File: src/rtl/fc_ctrl_pkg.sv
// Shared types for the pipeline flow controller: FSM state encoding and the
// bundle of per-cycle control strobes that the controller drives.
package fc_ctrl_pkg;

    typedef enum logic [1:0] {
        FC_RUN    = 2'd0,
        FC_IWAIT  = 2'd1,
        FC_SQUASH = 2'd2,
        FC_DSTALL = 2'd3
    } fc_state_e;

    // Control strobes produced each cycle, before reset gating.
    typedef struct packed {
        logic valid;
        logic flush_id;
        logic flush_ex;
        logic bk_if;
        logic bk_id;
        logic bk_ex;
        logic bk_mem;
        logic redirect;
    } fc_ctl_t;

    // Freeze every stage on top of whatever else is being driven.
    function automatic fc_ctl_t fc_freeze(input fc_ctl_t c);
        fc_ctl_t r;
        r        = c;
        r.bk_if  = 1'b1;
        r.bk_id  = 1'b1;
        r.bk_ex  = 1'b1;
        r.bk_mem = 1'b1;
        return r;
    endfunction

endpackage

File: src/rtl/fc_sat_cnt.sv
// Width-parameterized up-counter that sticks at all-ones instead of wrapping.
module fc_sat_cnt #(
    parameter int W = 32
) (
    input  logic         clk,
    input  logic         rst,
    input  logic         en_i,
    output logic [W-1:0] cnt_o
);

    logic [W-1:0] cnt_q;
    logic [W-1:0] cnt_d;

    // Next count: hold unless enabled and not yet saturated.
    always_comb begin
        // NOTE: default assignment first so every path drives cnt_d and no latch is inferred.
        cnt_d = cnt_q;
        if (en_i && (cnt_q != {W{1'b1}})) begin
            cnt_d = cnt_q + W'(1);
        end
    end

    // Count register with synchronous clear.
    always_ff @(posedge clk) begin
        // NOTE: non-blocking assignments in clocked blocks so all registers update together at the edge.
        if (rst) begin
            cnt_q <= '0;
        end else begin
            cnt_q <= cnt_d;
        end
    end

    assign cnt_o = cnt_q;

endmodule

File: src/rtl/fc_ctrl.sv
// Pipeline flow controller around the ID stage: arbitrates Dcache stall,
// redirects (EX branch over ID jump), load-use and Icache latency; drives the
// stage keep/flush strobes, the Icache valid qualifier and the PC redirect.
module fc_ctrl
    import fc_ctrl_pkg::*;
#(
    parameter int CNT_W = 32,
    parameter int PC_W  = 32
) (
    input  logic             clk,
    input  logic             rst,
    input  logic             Icache_ready_i,
    input  logic             Dcache_stall_i,
    input  logic             dhnf_load_use_i,
    input  logic             id_jump_flag_i,
    input  logic [PC_W-1:0]  id_jump_pc_i,
    input  logic             ex_btype_taken_i,
    input  logic [PC_W-1:0]  ex_btype_jump_pc_i,
    output logic             fc_Icache_data_valid_o,
    output logic             fc_flush_id_o,
    output logic             fc_flush_ex_o,
    output logic             fc_bk_if_o,
    output logic             fc_bk_id_o,
    output logic             fc_bk_ex_o,
    output logic             fc_bk_mem_o,
    output logic             fc_redirect_o,
    output logic [PC_W-1:0]  fc_redirect_pc_o,
    output logic [1:0]       fc_state_o,
    output logic [CNT_W-1:0] fc_stall_cnt_o,
    output logic [CNT_W-1:0] fc_flush_cnt_o
);

    fc_state_e        state_q, state_d;
    logic [PC_W-1:0]  pending_pc_q, pending_pc_d;
    logic             ic_done_q, ic_done_d;

    fc_ctl_t          ctl;
    logic [PC_W-1:0]  redirect_pc;

    logic             redir_req;
    logic [PC_W-1:0]  redir_tgt;
    logic             fetch_back;
    logic [CNT_W-1:0] stall_cnt;
    logic [CNT_W-1:0] flush_cnt;

    // A branch resolved in EX is older than a jump in ID, so it wins.
    assign redir_req  = ex_btype_taken_i | id_jump_flag_i;
    assign redir_tgt  = ex_btype_taken_i ? ex_btype_jump_pc_i : id_jump_pc_i;
    // In IWAIT a redirect or Dcache stall is treated as if the fetch had not returned.
    assign fetch_back = (state_q == FC_RUN) && Icache_ready_i;

    // Next-state and control strobes, in priority Dcache > redirect > load-use > Icache.
    always_comb begin
        state_d      = state_q;
        pending_pc_d = pending_pc_q;
        ic_done_d    = ic_done_q;
        ctl          = '0;
        redirect_pc  = '0;

        unique case (state_q)
            FC_RUN, FC_IWAIT: begin
                if (Dcache_stall_i) begin
                    // Freeze everything; remember whether the fetch already came back.
                    ctl       = fc_freeze(ctl);
                    ctl.valid = fetch_back;
                    ic_done_d = fetch_back;
                    state_d   = FC_DSTALL;
                end else if (redir_req) begin
                    ctl.flush_id = 1'b1;
                    ctl.flush_ex = ex_btype_taken_i;
                    if (fetch_back) begin
                        ctl.redirect = 1'b1;
                        redirect_pc  = redir_tgt;
                    end else begin
                        // Fetch still outstanding: park the target until it returns.
                        ctl.bk_if    = 1'b1;
                        pending_pc_d = redir_tgt;
                        state_d      = FC_SQUASH;
                    end
                end else if (dhnf_load_use_i) begin
                    ctl.bk_if    = 1'b1;
                    ctl.bk_id    = 1'b1;
                    ctl.flush_ex = 1'b1;
                end else begin
                    ctl.valid = Icache_ready_i;
                    ctl.bk_if = ~Icache_ready_i;
                    state_d   = Icache_ready_i ? FC_RUN : FC_IWAIT;
                end
            end

            FC_SQUASH: begin
                // Keep ID empty until the stale fetch drains; new requests are ignored.
                ctl.bk_if    = 1'b1;
                ctl.flush_id = 1'b1;
                if (Dcache_stall_i) begin
                    ctl = fc_freeze(ctl);
                end else if (Icache_ready_i) begin
                    ctl.redirect = 1'b1;
                    redirect_pc  = pending_pc_q;
                    state_d      = FC_RUN;
                end
            end

            FC_DSTALL: begin
                // ID buffers any instruction arriving while the pipeline is frozen.
                ctl       = fc_freeze(ctl);
                ctl.valid = Icache_ready_i;
                if (Dcache_stall_i) begin
                    ic_done_d = ic_done_q | Icache_ready_i;
                end else begin
                    // A return on the release cycle is captured too, so it counts as done.
                    state_d   = (ic_done_q | Icache_ready_i) ? FC_RUN : FC_IWAIT;
                    ic_done_d = 1'b0;
                end
            end

            default: begin
                state_d = FC_RUN;
            end
        endcase
    end

    // State, pending redirect target and buffered-fetch flag.
    always_ff @(posedge clk) begin
        if (rst) begin
            state_q      <= FC_RUN;
            pending_pc_q <= '0;
            ic_done_q    <= 1'b0;
        end else begin
            state_q      <= state_d;
            pending_pc_q <= pending_pc_d;
            ic_done_q    <= ic_done_d;
        end
    end

    // All outputs read as zero while reset is asserted.
    assign fc_Icache_data_valid_o = ~rst & ctl.valid;
    assign fc_flush_id_o          = ~rst & ctl.flush_id;
    assign fc_flush_ex_o          = ~rst & ctl.flush_ex;
    assign fc_bk_if_o             = ~rst & ctl.bk_if;
    assign fc_bk_id_o             = ~rst & ctl.bk_id;
    assign fc_bk_ex_o             = ~rst & ctl.bk_ex;
    assign fc_bk_mem_o            = ~rst & ctl.bk_mem;
    assign fc_redirect_o          = ~rst & ctl.redirect;
    assign fc_redirect_pc_o       = rst ? '0 : redirect_pc;
    assign fc_state_o             = rst ? 2'd0 : state_q;
    assign fc_stall_cnt_o         = rst ? '0 : stall_cnt;
    assign fc_flush_cnt_o         = rst ? '0 : flush_cnt;

    fc_sat_cnt #(.W(CNT_W)) u_stall_cnt (
        .clk   (clk),
        .rst   (rst),
        .en_i  (fc_bk_if_o),
        .cnt_o (stall_cnt)
    );

    fc_sat_cnt #(.W(CNT_W)) u_flush_cnt (
        .clk   (clk),
        .rst   (rst),
        .en_i  (fc_redirect_o),
        .cnt_o (flush_cnt)
    );

endmodule

File: config.mk
export PLATFORM = asap7
export DESIGN_NAME = fc_ctrl
export DESIGN_NICKNAME = d
export VERILOG_FILES = /design/src/rtl/fc_ctrl_pkg.sv /design/src/rtl/fc_sat_cnt.sv /design/src/rtl/fc_ctrl.sv
export SDC_FILE = /design/constraint.sdc
export NUM_CORES = 1
export LEC_CHECK = 0
export BUFFER_PORTS_ARGS = -buffer_cell BUFx2_ASAP7_75t_R
export CAP_MARGIN = 20
export CORE_MARGIN = 1
export CORE_UTILIZATION = 45
export CORNER = TC
export DETAILED_ROUTE_END_ITERATION = 10
export PLACE_DENSITY = 0.8
export SETUP_SLACK_MARGIN = 30.0
export SYNTH_ARGS = -nofsm -noshare
export SYNTH_HDL_FRONTEND = slang
export SYNTH_SLANG_ARGS = --single-unit
File: constraint.sdc
# times in ps, capacitances in fF
create_clock -name clk -period 340 [get_ports clk]
set_input_delay 68 -clock clk [delete_from_list [all_inputs] [get_ports clk]]
set_output_delay 68 -clock clk [all_outputs]
set_load 5 [all_outputs]
# After elaboration in Yosys (flattened, before gate mapping)

Cells that the tools add are included.

Logic and storage cells: 82
Output and inout bits: 106
Register bits: 99
Input bits: 71

Add/subtract/negate cells: 2
Bitwise operators: 14
Equal/unequal tests: 11
Multiplexer cells: 41
Reductions and logical operators: 9

Operators by type and width:

| operator                                                         | count |
|---|---|
| 32-bit two-way mux                                               | 9 |
| 32-bit by 1-bit adder with 32-bit output (second input constant) | 2 |
| 32-bit inequality test (second input constant)                   | 2 |
| 32-bit one-hot mux with 2 select lines                           | 1 |
| 8-bit one-hot mux with 3 select lines                            | 1 |
| 2-bit two-way mux                                                | 10 |
| 1-bit two-way mux                                                | 16 |
| 1-bit bitwise AND                                                | 8 |
| 2-bit inequality test (second input constant)                    | 4 |
| 4-bit inequality test (second input constant)                    | 2 |
| 2-bit one-hot mux with 3 select lines                            | 1 |
| 5-bit two-way mux                                                | 1 |
| 5-bit AND reduction                                              | 1 |
| 2-bit == test (second input constant)                            | 2 |
| 1-bit inverter                                                   | 4 |
| 4-bit AND reduction                                              | 1 |
| 1-bit logical AND                                                | 3 |
| 3-bit two-way mux                                                | 1 |
| 2-bit by 1-bit == test with 1-bit output (second input constant) | 1 |
| 2-bit logical NOT                                                | 1 |
| 1-bit OR                                                         | 2 |
| 1-bit one-hot mux with 2 select lines                            | 1 |
| 2-bit AND reduction                                              | 1 |
| 2-bit nonzero test                                               | 1 |
| 2-bit OR reduction                                               | 1 |

# Longest topological paths before layout

Gate-level depths: netlist (run 1).

Depth after elaboration: 8
Mapped depth: 8
Depth with buffers taken out: 6

# Cells and area by module

Synthesis (run 1) repeated with hierarchy kept, for this count alone.

Cells, all modules: 811
Area, all modules: 97.292 µm²

By module, submodules not included:

| module                    | times used | area an instance (µm²) | cells an instance | seq. area each (µm²) |
|---|---|---|---|---|
| fc_ctrl                   | 1          | 46.627                 | 410               | 10.206 |
| fc_sat_cnt at u_stall_cnt | 1          | 25.646                 | 203               | 9.331 |
| fc_sat_cnt at u_flush_cnt | 1          | 25.019                 | 198               | 9.331 |

# Worst setup path before layout (run 1)

OpenSTA, ideal clock, no wires.

Path kind: input to output
From: input Icache_ready_i
To: output fc_redirect_pc_o[10]
Slack: 4.3 ps
Required time: 272.0 ps
Arrival: 267.7 ps
Cell stages on the path: 7
Path buffers: 3
Cells stage by stage: BUFx2 > NAND2x1 > OR4x1 > BUFx3 > BUFx2 > OAI22x1 > AND2x2

Longest elaborated chain between the ends: 6
Elaborated cells between the ends (all ways): 8
Those cells by class: mux: 7; reduce/logical: 1

Ends and longest elaborated chain:

| what                                     | line           | RTL |
|---|---|---|
| from (decl)                              | fc_ctrl.sv:12  | `input logic Icache_ready_i,` |
| 1-bit logical AND                        | fc_ctrl.sv:50  | `assign fetch_back = (state_q == FC_RUN) && Icache_ready_i;` |
| 32-bit two-way mux                       | fc_ctrl.sv:71  | `if (fetch_back) begin` |
| 32-bit two-way mux                       | fc_ctrl.sv:68  | `end else if (redir_req) begin` |
| 32-bit two-way mux                       | fc_ctrl.sv:62  | `if (Dcache_stall_i) begin` |
| 32-bit one-hot mux with 2 select lines * | fc_ctrl.sv:60  | `unique case (state_q)` |
| 32-bit two-way mux *                     | fc_ctrl.sv:145 | `assign fc_redirect_pc_o = rst ? '0 : redirect_pc;` |
| to (decl)                                | fc_ctrl.sv:27  | `output logic [PC_W-1:0] fc_redirect_pc_o,` |

Mark *: on every way between the ends. The rest lies on a longest branch, timed or not.

# Worst setup path after layout (run 1)

From: register state_q[0]
To: output fc_redirect_pc_o[31]

Longest elaborated chain between the ends: 7
Elaborated cells between the ends (all ways): 10
Those cells by class: eq/ne: 2; mux: 5; reduce/logical: 3

Ends and longest elaborated chain:

| what                                     | line                         | RTL |
|---|---|---|
| from (decl)                              | fc_ctrl.sv:33                | `fc_state_e state_q, state_d;` |
| from (signal assigned)                   | fc_ctrl.sv:130               | `state_q <= state_d;` |
| 2-bit logical NOT                        | fc_ctrl.sv:50, fc_ctrl.sv:60 |  |
| 1-bit logical AND                        | fc_ctrl.sv:50                |  |
| 32-bit two-way mux                       | fc_ctrl.sv:71                |  |
| 32-bit two-way mux                       | fc_ctrl.sv:68                |  |
| 32-bit two-way mux                       | fc_ctrl.sv:62                |  |
| 32-bit one-hot mux with 2 select lines * | fc_ctrl.sv:60                |  |
| 32-bit two-way mux *                     | fc_ctrl.sv:145               |  |

Marked as above.

==> summary.md, run 1 <==
The flow ran to the end, but the final reports show violations. The final reports fail on setup timing. Max-cap violations in this run came to 0.

The achievable frequency is 2680 MHz. Between clock sinks in the finished design, the worst skew comes to 5.47 ps. Internal power comes to 0.499 mW. The share of the clock period used by the worst path after layout came out at 1.10. The placer's final routability congestion estimate is 0.575, and the portion of the post-synthesis area used by sequential elements is 0.293. Startpoint class of the critical path: a flip-flop.

In this run the worst hold path is classified as primary input to flip-flop. The startpoint of the tightest hold check path was rst. The mapped cell area is 98.6 µm², and the number of design rule violations left after detail routing is 0. The total area inside the core boundary comes to 215 µm². The tools report the M4 global-route usage as 0.0470. The die covers 282 µm².

TritonCTS built the clock tree. Using the TritonRoute via totals, the vias-per-cell ratio works out to 7.22. For this design, the CTS-stage hold fixing added 0 buffers. After synthesis, the mean cell area works out to 0.118 µm². For this design the static power due to leakage is 143 nW.

At the later pin of the worst-skew pair, clock insertion delay measures 67 ps. The wire length per cell after detailed routing is 2.03 µm. The number of endpoints with negative hold slack in the final report is 0, and the worst hold path depth is 2. The M2 usage was 0.225. The tightest hold path in the finished design has a slack of 27.6 ps. The share of final-layout standard cells stronger than drive strength 1 came out at 0.474. The count of port buffers added during placement was 176; the worst voltage drop across the vdd grid was 1.81 mV. The shortest period the worst path allows is 373 ps. The run gives 1169 as the total number of nets in the final design. For the antenna diode count, the log shows 0.

Setup repair after global routing could not meet its margin everywhere. Setup violations remaining at the end of the flow were counted as 35. The number of nets handed over by synthesis was 904.

The critical path endpoint category was a primary output. At the pin with the least slew margin, the transition time is 94.9 ps. Row generation in the floorplan step produced 54 rows. The setup check on the worst reg-to-reg path leaves a slack of 18 ps.

The required time of the worst setup path is 272 ps, and the total negative setup slack is -1013 ps. For the worst setup path, the data arrival time is 305 ps. The fill cell total of the finished layout is 1084, and the maximum number of buffers from clock root to sink is 2. In this run the power density over the cells is 5460 nW/µm². The effective utilization at floorplan is 0.459, and the via count of the first global-routing pass is 7852. The detail route stage leaves a number of antenna-violating nets equal to 0.

The hold path endpoint is u_stall_cnt.cnt_o[31]. Of all nets on the critical path, the largest fanout is 7. The final worst slack is -32.8 ps. Summing all multi-input logic gate instances after layout gives 62.5 µm². Synthesis handed over a netlist of 833 instances. 177 I/O pins were placed. Walking the worst path, the cells encountered are NAND2x1 -> OR4x2 -> BUFx6f -> OAI22x1 -> AND2x2 -> BUFx6f. Summed over all layers, the global routing overflow is 0. The relative contribution of sequential cells to total power is 0.512. The endpoint identified for the worst register-to-register timing path is u_flush_cnt.cnt_o[22].

Summing over every cut layer, the via total after detailed routing is 8721. The tools report the number of clock sinks as 99. The register bit count reported by yosys came out at 99. By instance count, the leading cell after synthesis is DFFHQNx1_ASAP7_75t_R.

The depth of the worst register-to-register path came out at 6. After clock tree synthesis, the clock-pin slew on the worst setup and hold paths is 29 ps. The reported net switching power is 0.214 mW, and the M3 capacity usage during global routing is 0.194. By count the netlist is led by 99 x DFFHQNx1_ASAP7_75t_R, 97 x INVx1_ASAP7_75t_R, 85 x NOR2x1_ASAP7_75t_R, 69 x NAND2x1_ASAP7_75t_R, 62 x OA211x2_ASAP7_75t_R. In this run, the number of DRC markers left after iteration 0 of detailed routing was 215. The type of the worst setup path is flip-flop to primary output. The cell family with the largest share of critical-path delay is simple AND/OR/NAND/NOR gates.

The vertical die dimension is 16.8 µm. The sum of buffers and inverters on the critical path was 2. Entering global routing, the biggest net connects 47 pins. The most numerous cell type found on the critical path is BUFx6f_ASAP7_75t_R. The part of the power in combinational logic was 0.252; the max-slew violation total from the final report was 0. The chip width is 16.8 µm. The most utilized layer in the global route result was M2. In the post-synthesis netlist, the biggest area contributors are DFFHQNx1_ASAP7_75t_R 29%, NOR2x1_ASAP7_75t_R 7.5%, OA211x2_ASAP7_75t_R 7.3%. The tools report the area occupied by registers as 28.9 µm². Clock network fraction of design power: 0.236. Of all cell types, the one taking the most synthesized area is DFFHQNx1_ASAP7_75t_R.

The proportion of register bits with asynchronous set or reset after synthesis was 0; the number of synthesis warnings was 1. CTS placed an instance of BUFx4_ASAP7_75t_R at the clock tree root. Area share of the leading cell type in the synthesized netlist: 0.293. The growth of design area from synthesis to finish was 32.6%. The first detailed-routing pass ran for 4 iterations.

The commonest register cell after synthesis is DFFHQNx1_ASAP7_75t_R. The first global-routing pass estimated 3750 µm of wire. Proportion of total power due to net switching: 0.300. Slowest cell on the critical path: OR4x2_ASAP7_75t_R. The total wirelength of the detailed-routed design came out at 2450 µm. The startpoint identified for the worst register-to-register timing path is u_flush_cnt.cnt_o[11].

The run gives 0.100 as the overall fraction of global-route tracks in use. In this run, distinct cell masters in the synthesized netlist total 39. The placed wire-length estimate after detailed placement is 1760 µm. CTS built an H-tree with a depth of 3. The remaining max-slew budget at the tightest pin came out at 0.704. The longest individual stage delay on the worst path was 64 ps. The total CTS buffers was 9.
registers in the layout, indices dropped and copies added (netlist names):
signal / cells
ic_done_q: 1
state_q: 2
u_flush_cnt.cnt_o: 32
u_stall_cnt.cnt_o: 32
pending_pc_q: 32
cell families (layout without fill, tap and decap cells):
group           Yosys count  in the layout  synth area share
compound gates          206            206             0.257
buf+inv                 167            432             0.101
flops                    99             99             0.293
simple gates            360            362             0.348
xor+xnor                  1              1           0.00163
how the worst max path moves through the flow:
stage / cells past startpoint / from / slack (ps) / end
floorplan: 7 / u_flush_cnt.cnt_o[7] / 24 / u_flush_cnt.cnt_o[3]
global placement: 7 / ex_btype_taken_i / 9 / fc_redirect_pc_o[6]
detailed placement: 7 / Icache_ready_i / 7 / fc_redirect_pc_o[6]
CTS: 6 / state_q[0] / -34 / fc_redirect_pc_o[28]
global route: 6 / state_q[0] / -45 / fc_redirect_pc_o[7]
finish: 6 / state_q[0] / -33 / fc_redirect_pc_o[31]
repair_timing:
action / CTS / global route
pin swaps: 45 / 27
gates resized for setup: 134 / 21
setup buffers: 19 / 21
endpoints found under the hold margin: 0 / 0
endpoints found under the setup margin: 65 / 70
cloned: 2 / 5
worst reg2reg max path, delay by kind of cell, from the launching register on:
| kind | cells | stage delay [ps] |
|---|---|---|
| compound gates | 1 | 32 |
| buf+inv | 1 | 30 |
| flops | 1 | 69 |
| simple gates | 4 | 176 |
metrics by stage:
stage	total power, mW	std cells	utilization	setup slack [ps]	cell area [µm²]
floorplan	0.497	833	-	24.1	101
global placement	0.540	1148	0.562	9.00	121
detailed placement	0.541	1148	0.562	6.93	121
CTS	0.712	1182	0.592	-34.1	127
global route	0.734	1208	0.608	-44.9	131
finish	0.714	1208	0.608	-32.8	131
area by class of cell:
class / count / area share
inverters: 99 / 0.0338
repair buffers: 320 / 0.234
multi-input cells: 569 / 0.478
clock buffers: 10 / 0.00758
flip-flops and latches: 99 / 0.221
clock inverters: 3 / 0.00167
well taps: 108 / 0.0241
layer usage:
metal / part of all wire / wire length [µm] / vias up
M7: 0 / 0 / -
M6: 0 / 0 / 0
M5: 0.022 / 55 / 2
M4: 0.15 / 359 / 74
M3: 0.47 / 1150 / 627
M2: 0.36 / 884 / 4553
M1: - / - / 3465
placed cells by master (no fill, tap or decap), types with 5 or more instances in the layout:
cell type	n
AND2x4_ASAP7_75t_R	31
AOI21x1_ASAP7_75t_R	5
AO21x1_ASAP7_75t_R	23
OA21x2_ASAP7_75t_R	41
NOR3x1_ASAP7_75t_R	11
DFFHQNx1_ASAP7_75t_R	96
INVx3_ASAP7_75t_R	6
AND3x1_ASAP7_75t_R	18
AND4x1_ASAP7_75t_R	16
BUFx6f_ASAP7_75t_R	67
BUFx4_ASAP7_75t_R	11
BUFx2_ASAP7_75t_R	137
OR3x1_ASAP7_75t_R	38
NAND2x1_ASAP7_75t_R	66
BUFx3_ASAP7_75t_R	110
INVx1_ASAP7_75t_R	96
OR4x2_ASAP7_75t_R	7
OR5x1_ASAP7_75t_R	17
NOR2x1_ASAP7_75t_R	81
OAI21x1_ASAP7_75t_R	20
OR2x2_ASAP7_75t_R	9
OR4x1_ASAP7_75t_R	43
OAI22x1_ASAP7_75t_R	32
OA211x2_ASAP7_75t_R	62
AOI211x1_ASAP7_75t_R	10
power groups by stage:
stage          clock network [mW]  registers, mW  logic (mW)
3_3_place_gp                    0          0.381       0.159
6_report                    0.168          0.366       0.180
5_1_grt                     0.181          0.366       0.187
2_1_floorplan                   0          0.380       0.117
3_5_place_dp                    0          0.380       0.161
4_1_cts                     0.170          0.366       0.176
Note: power is estimated with default switching activity, not from simulation.
==> inputs of run 2 (changes only) <==
--- a/config.mk
+++ b/config.mk
@@ -7,11 +7,14 @@
 export LEC_CHECK = 0
 export BUFFER_PORTS_ARGS = -buffer_cell BUFx2_ASAP7_75t_R
 export CAP_MARGIN = 20
+export CELL_PAD_IN_SITES_DETAIL_PLACEMENT = 1
+export CELL_PAD_IN_SITES_GLOBAL_PLACEMENT = 1
 export CORE_MARGIN = 1
-export CORE_UTILIZATION = 45
+export CORE_UTILIZATION = 43
 export CORNER = TC
 export DETAILED_ROUTE_END_ITERATION = 10
-export PLACE_DENSITY = 0.8
+export PLACE_DENSITY = 0.94
+export REMOVE_ABC_BUFFERS = 1
 export SETUP_SLACK_MARGIN = 30.0
 export SYNTH_ARGS = -nofsm -noshare
 export SYNTH_HDL_FRONTEND = slang
==> summary.md, run 2 (synthesis gave the netlist of run 1 again) <==
Detailed-routing wirelength on M2: 1050 µm. Across the run, the number of max-cap violations was 0. The end of the worst register-to-register path was u_flush_cnt.cnt_o[27]. For this block, the routed nets add up to 3020 µm of wire. The worst setup path is launched from a flip-flop. The depth of the worst register-to-register path came out at 10.

The tools report the number of vias after detailed routing as 9270. The total of endpoints with negative setup slack in the final report was 36; the total length of routed M4 wires was 357 µm. The number of core rows is 55. Across all hold checks on the routed design, the worst slack comes to 53.1 ps. At the later pin of the worst-skew pair, clock insertion delay measures 68 ps. The library cells used most frequently in the layout, excluding fill and tap cells, are 140 x BUFx3_ASAP7_75t_R, 135 x BUFx2_ASAP7_75t_R, 96 x INVx1_ASAP7_75t_R, 96 x DFFHQNx1_ASAP7_75t_R, 83 x NOR2x1_ASAP7_75t_R.

The growth of design area from synthesis to finish works out to 35.0%. Entering global routing, the biggest net connects 65 pins. The worst hold path belongs to the class primary input to flip-flop. The run finished, with violations left. The first detailed-routing pass took 4 iterations. For this run the aggregate overflow at the end of global routing stands at 0. The number of vias per cell after detailed routing is 7.48.

The total area inside the core boundary comes to 224 µm². For this design the static power due to leakage is 144 nW. The repair_antennas step left the layout with diodes totalling 0. During placement, the flow inserted port buffers numbering 176. The H-tree was split into 3 levels.

The number of nets still failing antenna checks after routing was 0. In this run, the number of DRC markers left after iteration 0 of detailed routing was 210. The worst setup path is captured at a primary output.

The first global-routing pass estimated 4540 µm of wire. The root buffer cell chosen for the clock tree is BUFx4_ASAP7_75t_R. The worst voltage drop across the vdd grid is 1.90 mV. Walking the worst path, the cells encountered are NAND2x1 -> OR4x2 -> BUFx6f -> AO21x1 -> INVx2 -> BUFx6f. The number of buffers added to fix hold violations after cts was 0; the via count of the first global-routing pass was 8843. For this run, design rule violations remaining after detail routing come to 0.

Clock-pin slew was measured on the worst setup and hold paths at 32 ps. The total power per unit cell area works out to 5990 nW/µm². The worst register-to-register path begins at state_q[0].

Cell seen most often among critical-path stages: BUFx6f_ASAP7_75t_R. The type of the worst setup path is flip-flop to primary output. The shortest period the worst path allows was 379 ps. The number of endpoints with negative hold slack in the final report was 0; the effective utilization at floorplan was 0.441. The number of buffers and inverters on the critical path is 3.

The longest individual stage delay on the worst path was 64 ps. Data on the critical path arrives at its endpoint at 311 ps. Based on the critical path, the design can be clocked at up to 2640 MHz. The top-level I/O count was 177; the worst-margin pin slew was 89.4 ps. For the total CTS buffers, the log shows 9.

For the full die area, the log shows 294 µm². The instance count on the critical path was 6. The chip width is 17.1 µm, and the final worst slack is -38.6 ps. The tools report the critical path launch point as state_q[0]. Detailed placement ended at an HPWL of 2030 µm. Measured along the y axis, the die boundary spans 17.1 µm. Setup slack on the worst reg-to-reg path comes out at 8 ps.

The final reports fail on setup timing. Setup repair after global routing could not meet its margin everywhere. The tools report the remaining max-slew budget at the tightest pin as 0.721.

Share of the clock period used by the worst path after layout: 1.11. Between clock sinks in the finished design, the worst skew comes to 6.74 ps. The overall fraction of global-route tracks in use is 0.116, and the largest driver fanout on the critical path is 8.

The wire length per cell after detailed routing is 2.44 µm. The run gives 0.575 as the placer's final routability congestion estimate. The leading cell type in the layout, fill and taps excluded was BUFx3_ASAP7_75t_R.

The detailed router used layers up to and including M5. The logs give 0 for the max-slew violation total from the final report and 1540 µm for the M3 routed wirelength. Among cell families on the critical path, the largest total delay comes from simple AND/OR/NAND/NOR gates. For the total power consumption of the routed design, the log shows 0.798 mW.

The filler cells instantiated in the layout total 1690. The share of final-layout standard cells stronger than drive strength 1 works out to 0.485. The run gives 1196 as the total number of nets in the final design. The total negative setup slack came out at -1137 ps.

The tools report the endpoint of the worst setup timing path as fc_redirect_o. CTS saw 99 sinks. At the worst endpoint, the required time is 272 ps. TritonCTS built the clock tree. The maximum number of buffers from clock root to sink came out at 2. For this design, the slowest cell found on the critical path is OR4x2_ASAP7_75t_R.
==> run 2: power by group <==
part	switching (mW)	internal [mW]
logic	0.0962	0.0911
registers	0.00829	0.357
clock network	0.126	0.119
==> run 2: how the worst min path moves through the flow <==
stage | from | end | cells after the start
6_report | Dcache_stall_i | state_q[1] | 3
3_5_place_dp | u_stall_cnt.cnt_o[31] | u_stall_cnt.cnt_o[31] | 1
5_1_grt | Dcache_stall_i | state_q[1] | 3
2_1_floorplan | u_stall_cnt.cnt_o[31] | u_stall_cnt.cnt_o[31] | 1
3_3_place_gp | u_stall_cnt.cnt_o[31] | u_stall_cnt.cnt_o[31] | 1
4_1_cts | Dcache_stall_i | state_q[1] | 3
==> run 2: cell type report <==
cell class                 instances  area [µm²]  area share
clock buffer                      13        1.98      0.0149
timing repair buffer             345        32.8       0.246
sequential                        99        28.9       0.217
multi-input combinational        571        61.4       0.461
tap                              110        3.21      0.0241
inverter                          99        4.39      0.0330
clock inverter                     3       0.467     0.00350
==> run 2: timing repair <==
item	CTS	global route
gates cloned	4	2
setup buffers	22	34
resized for setup	141	23
endpoints found under the setup margin	73	68
pin swaps	74	49
==> run 2: stage by stage <==
stage,setup slack [ps],util,instances,area [µm²]
3_5_place_dp,-1.91,0.535,1162,120
6_report,-38.6,0.595,1240,133
5_1_grt,-49.3,0.595,1240,133
3_3_place_gp,3.78,0.535,1162,120
2_1_floorplan,-158,-,765,93.0
4_1_cts,-38.0,0.574,1204,128
==> run 2: worst reg2reg max path: stages (launching register included) <==
cell	delay (ps)
DFFHQNx1_ASAP7_75t_R	63
NAND2x1_ASAP7_75t_R	20
OR4x2_ASAP7_75t_R	65
BUFx6f_ASAP7_75t_R	31
AO21x1_ASAP7_75t_R	32
INVx2_ASAP7_75t_R	13
BUFx3_ASAP7_75t_R	18
BUFx6f_ASAP7_75t_R	15
BUFx6f_ASAP7_75t_R	17
AND5x2_ASAP7_75t_R	31
AO21x1_ASAP7_75t_R	18
==> run 2: routing by layer <==
metal | vias up | track usage
M7 | - | 0
M2 | 4992 | 0.246
M4 | 99 | 0.0496
M5 | 0 | 0.0260
M3 | 656 | 0.242
M6 | 0 | 0
M1 | 3523 | -
